## config.mk

```make
export PLATFORM = ihp-sg13g2
export DESIGN_NAME = brq_prefetch_buffer
export DESIGN_NICKNAME = d
export VERILOG_FILES = /design/src/rtl/brq_prefetch_buffer.sv
export SDC_FILE = /design/constraint.sdc
export NUM_CORES = 1
export LEC_CHECK = 0
export ABC_AREA = 1
export BUFFER_PORTS_ARGS = -buffer_cell sg13g2_buf_2
export CORE_MARGIN = 25
export CORE_UTILIZATION = 27
export DETAILED_ROUTE_END_ITERATION = 16
export REMOVE_ABC_BUFFERS = 1
export SLEW_MARGIN = 20
export SYNTH_ARGS = -nofsm -noshare
export SYNTH_HDL_FRONTEND = slang
export SYNTH_SLANG_ARGS = --single-unit
```

## constraint.sdc

```tcl
create_clock -name brq_clk -period 4.18 [get_ports brq_clk]
set_input_delay 0.418 -clock brq_clk [delete_from_list [all_inputs] [get_ports brq_clk]]
set_output_delay 0.418 -clock brq_clk [all_outputs]
set_load 0.01 [all_outputs]
```

## src/rtl/brq_prefetch_buffer.sv

```systemverilog
// Instruction prefetch unit: issues req/gnt/rvalid fetches, buffers returns in a Depth-entry FIFO for decode.
// Latency: a return in cycle t is visible on fb_* in cycle t+1; a redirect in t shows its first entry at t+3 at best.
// Backpressure: queued + in-flight fetches never exceed Depth, so a stalled decode throttles imem_req.
module brq_prefetch_buffer #(
    parameter int unsigned          DataWidth = 32,
    parameter int unsigned          AddrWidth = 15,
    parameter int unsigned          Depth     = 4,
    parameter logic [DataWidth-1:0] ResetPc   = '0
) (
    input  logic                         brq_clk,
    input  logic                         brq_rst,
    output logic                         imem_req,
    output logic [AddrWidth-1:0]         imem_addr,
    input  logic                         imem_gnt,
    input  logic                         imem_rvalid,
    input  logic [DataWidth-1:0]         imem_rdata,
    input  logic                         redirect_en,
    input  logic [DataWidth-1:0]         redirect_pc,
    output logic                         fb_valid,
    output logic [DataWidth-1:0]         fb_inst,
    output logic [DataWidth-1:0]         fb_pc,
    input  logic                         fb_ready,
    output logic [$clog2(Depth+1)-1:0]   fb_count
);

    localparam int unsigned     CntW     = $clog2(Depth + 1);
    localparam int unsigned     PtrW     = $clog2(Depth);
    localparam logic [CntW:0]   DepthLim = (CntW + 1)'(Depth);

    typedef struct packed {
        logic [DataWidth-1:0] inst;
        logic [DataWidth-1:0] pc;
    } entry_t;

    entry_t                 mem [Depth];
    logic [PtrW-1:0]        rd_ptr;
    logic [PtrW-1:0]        wr_ptr;
    logic [CntW-1:0]        count;
    logic [CntW-1:0]        outstanding;
    logic [CntW-1:0]        discard;
    logic [DataWidth-1:0]   fetch_pc;
    logic [DataWidth-1:0]   rsp_pc;
    logic                   run;

    logic [CntW:0]          credit_used;
    logic                   grant;
    logic                   rsp;
    logic                   push;
    logic                   pop;
    logic [DataWidth-1:0]   redirect_base;

    // run holds the request off for the cycle in which reset is released
    assign credit_used   = {1'b0, count} + {1'b0, outstanding};
    assign imem_req      = run && !redirect_en && (credit_used < DepthLim);
    assign imem_addr     = fetch_pc[AddrWidth+1:2];
    assign grant         = imem_req && imem_gnt;
    assign rsp           = imem_rvalid && (outstanding != '0);
    assign push          = rsp && (discard == '0) && !redirect_en;
    assign pop           = fb_valid && fb_ready && !redirect_en;
    assign redirect_base = redirect_pc & ~DataWidth'(3);

    assign fb_valid = (count != '0);
    assign fb_count = count;
    assign fb_inst  = mem[rd_ptr].inst;
    assign fb_pc    = mem[rd_ptr].pc;

    always_ff @(posedge brq_clk or negedge brq_rst) begin
        if (!brq_rst) begin
            run         <= 1'b0;
            fetch_pc    <= ResetPc;
            rsp_pc      <= ResetPc;
            outstanding <= '0;
            discard     <= '0;
            count       <= '0;
            rd_ptr      <= '0;
            wr_ptr      <= '0;
            for (int unsigned i = 0; i < Depth; i++) begin
                mem[i] <= '0;
            end
        end else begin
            run         <= 1'b1;
            outstanding <= outstanding + CntW'(grant) - CntW'(rsp);
            if (redirect_en) begin
                // every request still in flight after this cycle belongs to the old stream
                fetch_pc <= redirect_base;
                rsp_pc   <= redirect_base;
                discard  <= outstanding - CntW'(rsp);
                count    <= '0;
                rd_ptr   <= '0;
                wr_ptr   <= '0;
            end else begin
                if (grant) begin
                    fetch_pc <= fetch_pc + DataWidth'(4);
                end
                if (rsp && (discard != '0)) begin
                    discard <= discard - CntW'(1);
                end
                if (push) begin
                    mem[wr_ptr] <= '{inst: imem_rdata, pc: rsp_pc};
                    wr_ptr      <= wr_ptr + PtrW'(1);
                    rsp_pc      <= rsp_pc + DataWidth'(4);
                end
                if (pop) begin
                    rd_ptr <= rd_ptr + PtrW'(1);
                end
                count <= count + CntW'(push) - CntW'(pop);
            end
        end
    end

    rvalid_needs_request: assert property (@(posedge brq_clk) disable iff (!brq_rst)
        imem_rvalid |-> (outstanding != '0));

    push_never_overflows: assert property (@(posedge brq_clk) disable iff (!brq_rst)
        push |-> ((count != CntW'(Depth)) || pop));

endmodule

```

==> PnR_summary.wiki <==
{| class="wikitable"
! Metric !! Value
|-
| Area growth from synthesis to layout || 16.2%
|-
| First-pass DRT Iterations || 4
|-
| Total of buffers placed on input and output ports || between 100 and 150
|-
| Static power due to leakage || around 4.2 uW
|-
| Outcome || finished, final reports clean
|-
| Mean number of vias per cell || about 6.3
|-
| Pin count of the biggest net entering global routing || 9
|-
| Min-delay src || mem[73]
|-
| Post-synth top area share || 58.0%
|-
| Register-to-Register Setup Slack || 1.22 ns
|-
| Final instance area || 30100 sq um
|-
| DIE HEIGHT || 360 um
|-
| Routability-driven placement congestion ratio || 0.524
|-
| Remaining Overflow, GRT || 0
|-
| Most common library cell in the layout ignoring fill and taps || nand2_1
|-
| Vias || roughly 12000
|-
| Type of the setup path with the least slack || reg2reg
|-
| Clock H-tree levels || 3
|-
| Launch instance of the worst register-to-register path || outstanding[1]
|-
| Final Net Count || a little under 2000
|-
| Setup WS pre-CTS || 1.07 ns
|-
| Deepest clock path buffer count || 3
|-
| Worst voltage drop across the vdd grid || 4600 uV
|-
| Hold buffers post-CTS || 0
|-
| Latest clock arrival within the worst-skew pair || approximately 0.27 ns
|-
| Initial core utilization || between 20% and 30%
|-
| Commonest cells after routing, fill and taps aside || 461 x nand2_1, 307 x dfrbpq_1, 279 x o21ai_1
|-
| Maximum clock rate || 0.338 GHz
|-
| Die width || between 300 and 400 um
|-
| Setup repair after global routing missed its margin || no
|-
| Internal power summed over all cells || 7210 uW
|-
| Depth of the worst register-to-register path || 14
|-
| Clock tree from TritonCTS || built
|-
| DRC marker count from the first detailed-route iteration || 533
|-
| Sequential cell fraction of total power || 54.4%
|-
| Share of power burned in the clock network || 28.1%
|-
| Unique cell type count in the Yosys netlist || 26
|-
| Pins over their fanout limit || 0
|-
| Power per unit of standard cell area || 311 nW/um^2
|-
| Fraction of final layout cells sized beyond drive strength 1 || 11.1%
|-
| Clock slew at the register clock pins of the worst setup and hold paths || 0.02 ns
|-
| Worst hold margin || 0.286 ns
|-
| Top-level port count || 154
|-
| Placed Instances || 1866
|-
| Top area cells in the synthesized netlist || dfrbpq_1 58%, nand2_1 13%, o21ai_1 9.8%
|-
| Cell Area, Synth || 25900 sq um
|-
| Max-cap violations || 0
|-
| Buffer type at the clock tree root || buf_16
|-
| Number of antenna diodes || 0
|-
| Power dissipated by switching net loads || 2140 uW
|-
| Initial antenna violation count || 0
|-
| Antenna viol nets, final || 0
|-
| Tap cell instance count || 0
|-
| Post-layout utilization of the core || approximately a third
|-
| Hold violation total from the final report || 0
|-
| Class of the tightest hold or removal check || reg2reg
|-
| Final routed wire length divided by cell count || 29.0 um
|-
| Number of pins with negative max-slew slack in the final report || 0
|-
| Total core area || roughly 95000 sq um
|-
| Total setup violations reported at the end of the flow || 0
|-
| Largest fanout on the critical path || 8
|-
| Wire length of the first global-routing pass || about 85000 um
|-
| Ratio of final minimum period to clock period || 70.9%
|-
| Cts bufs inserted || 48
|-
| Register area share after synthesis || between 50% and 60%
|-
| CTS sink count || 307
|-
| Critical Path End || mem[207]
|-
| Worst EP arrival || 3.09 ns
|-
| Total cell area at the placement stage || 27900 sq um
|-
| Final Critical Period || 2.96 ns
|-
| Worst setup startpoint || outstanding[1]
|-
| Syn. warnings || 1
|-
| Type of origin of the critical path || flip-flop
|-
| Number of gates resized after CTS || 0
|-
| Clock tree skew after final layout || approximately 0.0082 ns
|-
| Synthesis-stage register bit count || 307
|-
| Required time of the critical path || 4.31 ns
|-
| Tightest slew margin relative to the limit || roughly 80%
|-
| Cell accounting for the most synthesized area || dfrbpq_1
|-
| Worst setup EP type || flip-flop
|-
| Number of standard cells in the final layout excluding fillers || 1916
|-
| Gate count after technology mapping || 1632
|-
| Worst R2R End || mem[207]
|-
| Switching share of power || 22.9%
|-
| Comb power frac || roughly 18%
|-
| Vias in the first global route || 12600
|-
| Post-CTS Setup Inserts || 0
|-
| Row cnt || 81
|-
| Transition at the pin with the smallest max-transition slack || 0.472 ns
|-
| Overall routing resource usage || 5.49%
|-
| DRC violation count after routing || 0
|-
| DP Wirelength || 42900 um
|-
| Routed WL || 55500 um
|-
| Setup WS post-layout || ~1.2 ns
|-
| Avg Cell Area, Syn || ~16 sq um
|-
| Area enclosed by the die boundary || 130000 sq um
|}
## worst max-delay path: stages, from the launching register on
cell	delay [ns]
dfrbpq_1	0.24
nor2_1	0.08
nand2_1	0.04
and2_1	0.12
inv_1	0.09
nor2_1	0.25
inv_1	0.10
nor2_1	0.32
buf_1	0.27
buf_1	0.19
nand3_1	0.43
buf_1	0.23
buf_1	0.16
buf_1	0.18
o21ai_1	0.13
## power by group through the flow
stage	clock network [uW]	logic, uW	registers [uW]
global placement	0	1650	5100
global route	2760	1880	5140
CTS	2650	1690	5090
finish	2630	1640	5090
detailed placement	0	1690	5120
floorplan	0	859	5100
## registers in the layout, summed over array words and instances, names as in the netlist
signal / flops
run: 1
fetch_pc: 15
rsp_pc: 30
fb_count: 3
rd_ptr: 2
mem: 248
outstanding: 3
wr_ptr: 2
discard: 3
## stage by stage
step / power, uW / TNS (ns)
after detailed placement: 6800 / 0
after global placement: 6760 / 0
final: 9360 / 0
after CTS: 9430 / 0
after global routing: 9770 / 0
after floorplan: 5960 / -27.81
## kinds of logic after synthesis
| logic type | Yosys count | share of synthesized area [%] |
|---|---|---|
| AO/OA/AOI/OAI | 508 | 18.3 |
| XOR/XNOR | 21 | 1.18 |
| buffers and inverters | 221 | 5.62 |
| flip-flops | 307 | 58.0 |
| other | 2 | 0.0560 |
| AND/OR/NAND/NOR | 573 | 16.8 |
## synthesized netlist by cell type, drive strengths merged
| cell type | n |
|---|---|
| dfrbpq | 307 |
| nand4 | 6 |
| nor3 | 9 |
| a22oi | 83 |
| nor2 | 35 |
| tielo | 1 |
| nand2b | 6 |
| and2 | 4 |
| xnor2 | 18 |
| nor2b | 2 |
| xor2 | 3 |
| tiehi | 1 |
| nand3b | 4 |
| o21ai | 279 |
| a21oi | 146 |
| buf | 118 |
| nand2 | 462 |
| inv | 103 |
| nand3 | 45 |
## how the worst min path moves through the flow
| stage | endpoint | slack, ns | cells after the start |
|---|---|---|---|
| finish | mem[73] | 0.29 | 2 |
| global route | mem[181] | 0.30 | 2 |
| CTS | mem[197] | 0.29 | 2 |
| detailed placement | mem[253] | 0.28 | 2 |
| global placement | mem[225] | 0.28 | 2 |
| floorplan | mem[100] | 0.27 | 2 |
## per-layer routing
layer | up-vias | GRT usage, % | routed length (um)
Metal1 | 6265 | - | -
Metal2 | 5600 | 10.9 | 24500
Metal3 | 140 | 10.9 | 30200
Metal4 | 3 | 0.0164 | 744
Metal5 | - | 0 | 5
## final cells by class
| class | instances | area [sq um] |
|---|---|---|
| clock buffers | 50 | 2270 |
| fillers | 6167 | 64500 |
| inverters | 103 | 570 |
| multi-input cells | 1102 | 9430 |
| flip-flops and latches | 307 | 15000 |
| tie cells | 3 | 21.8 |
| repair buffers | 351 | 2820 |
(Power assumes the default switching activity.)
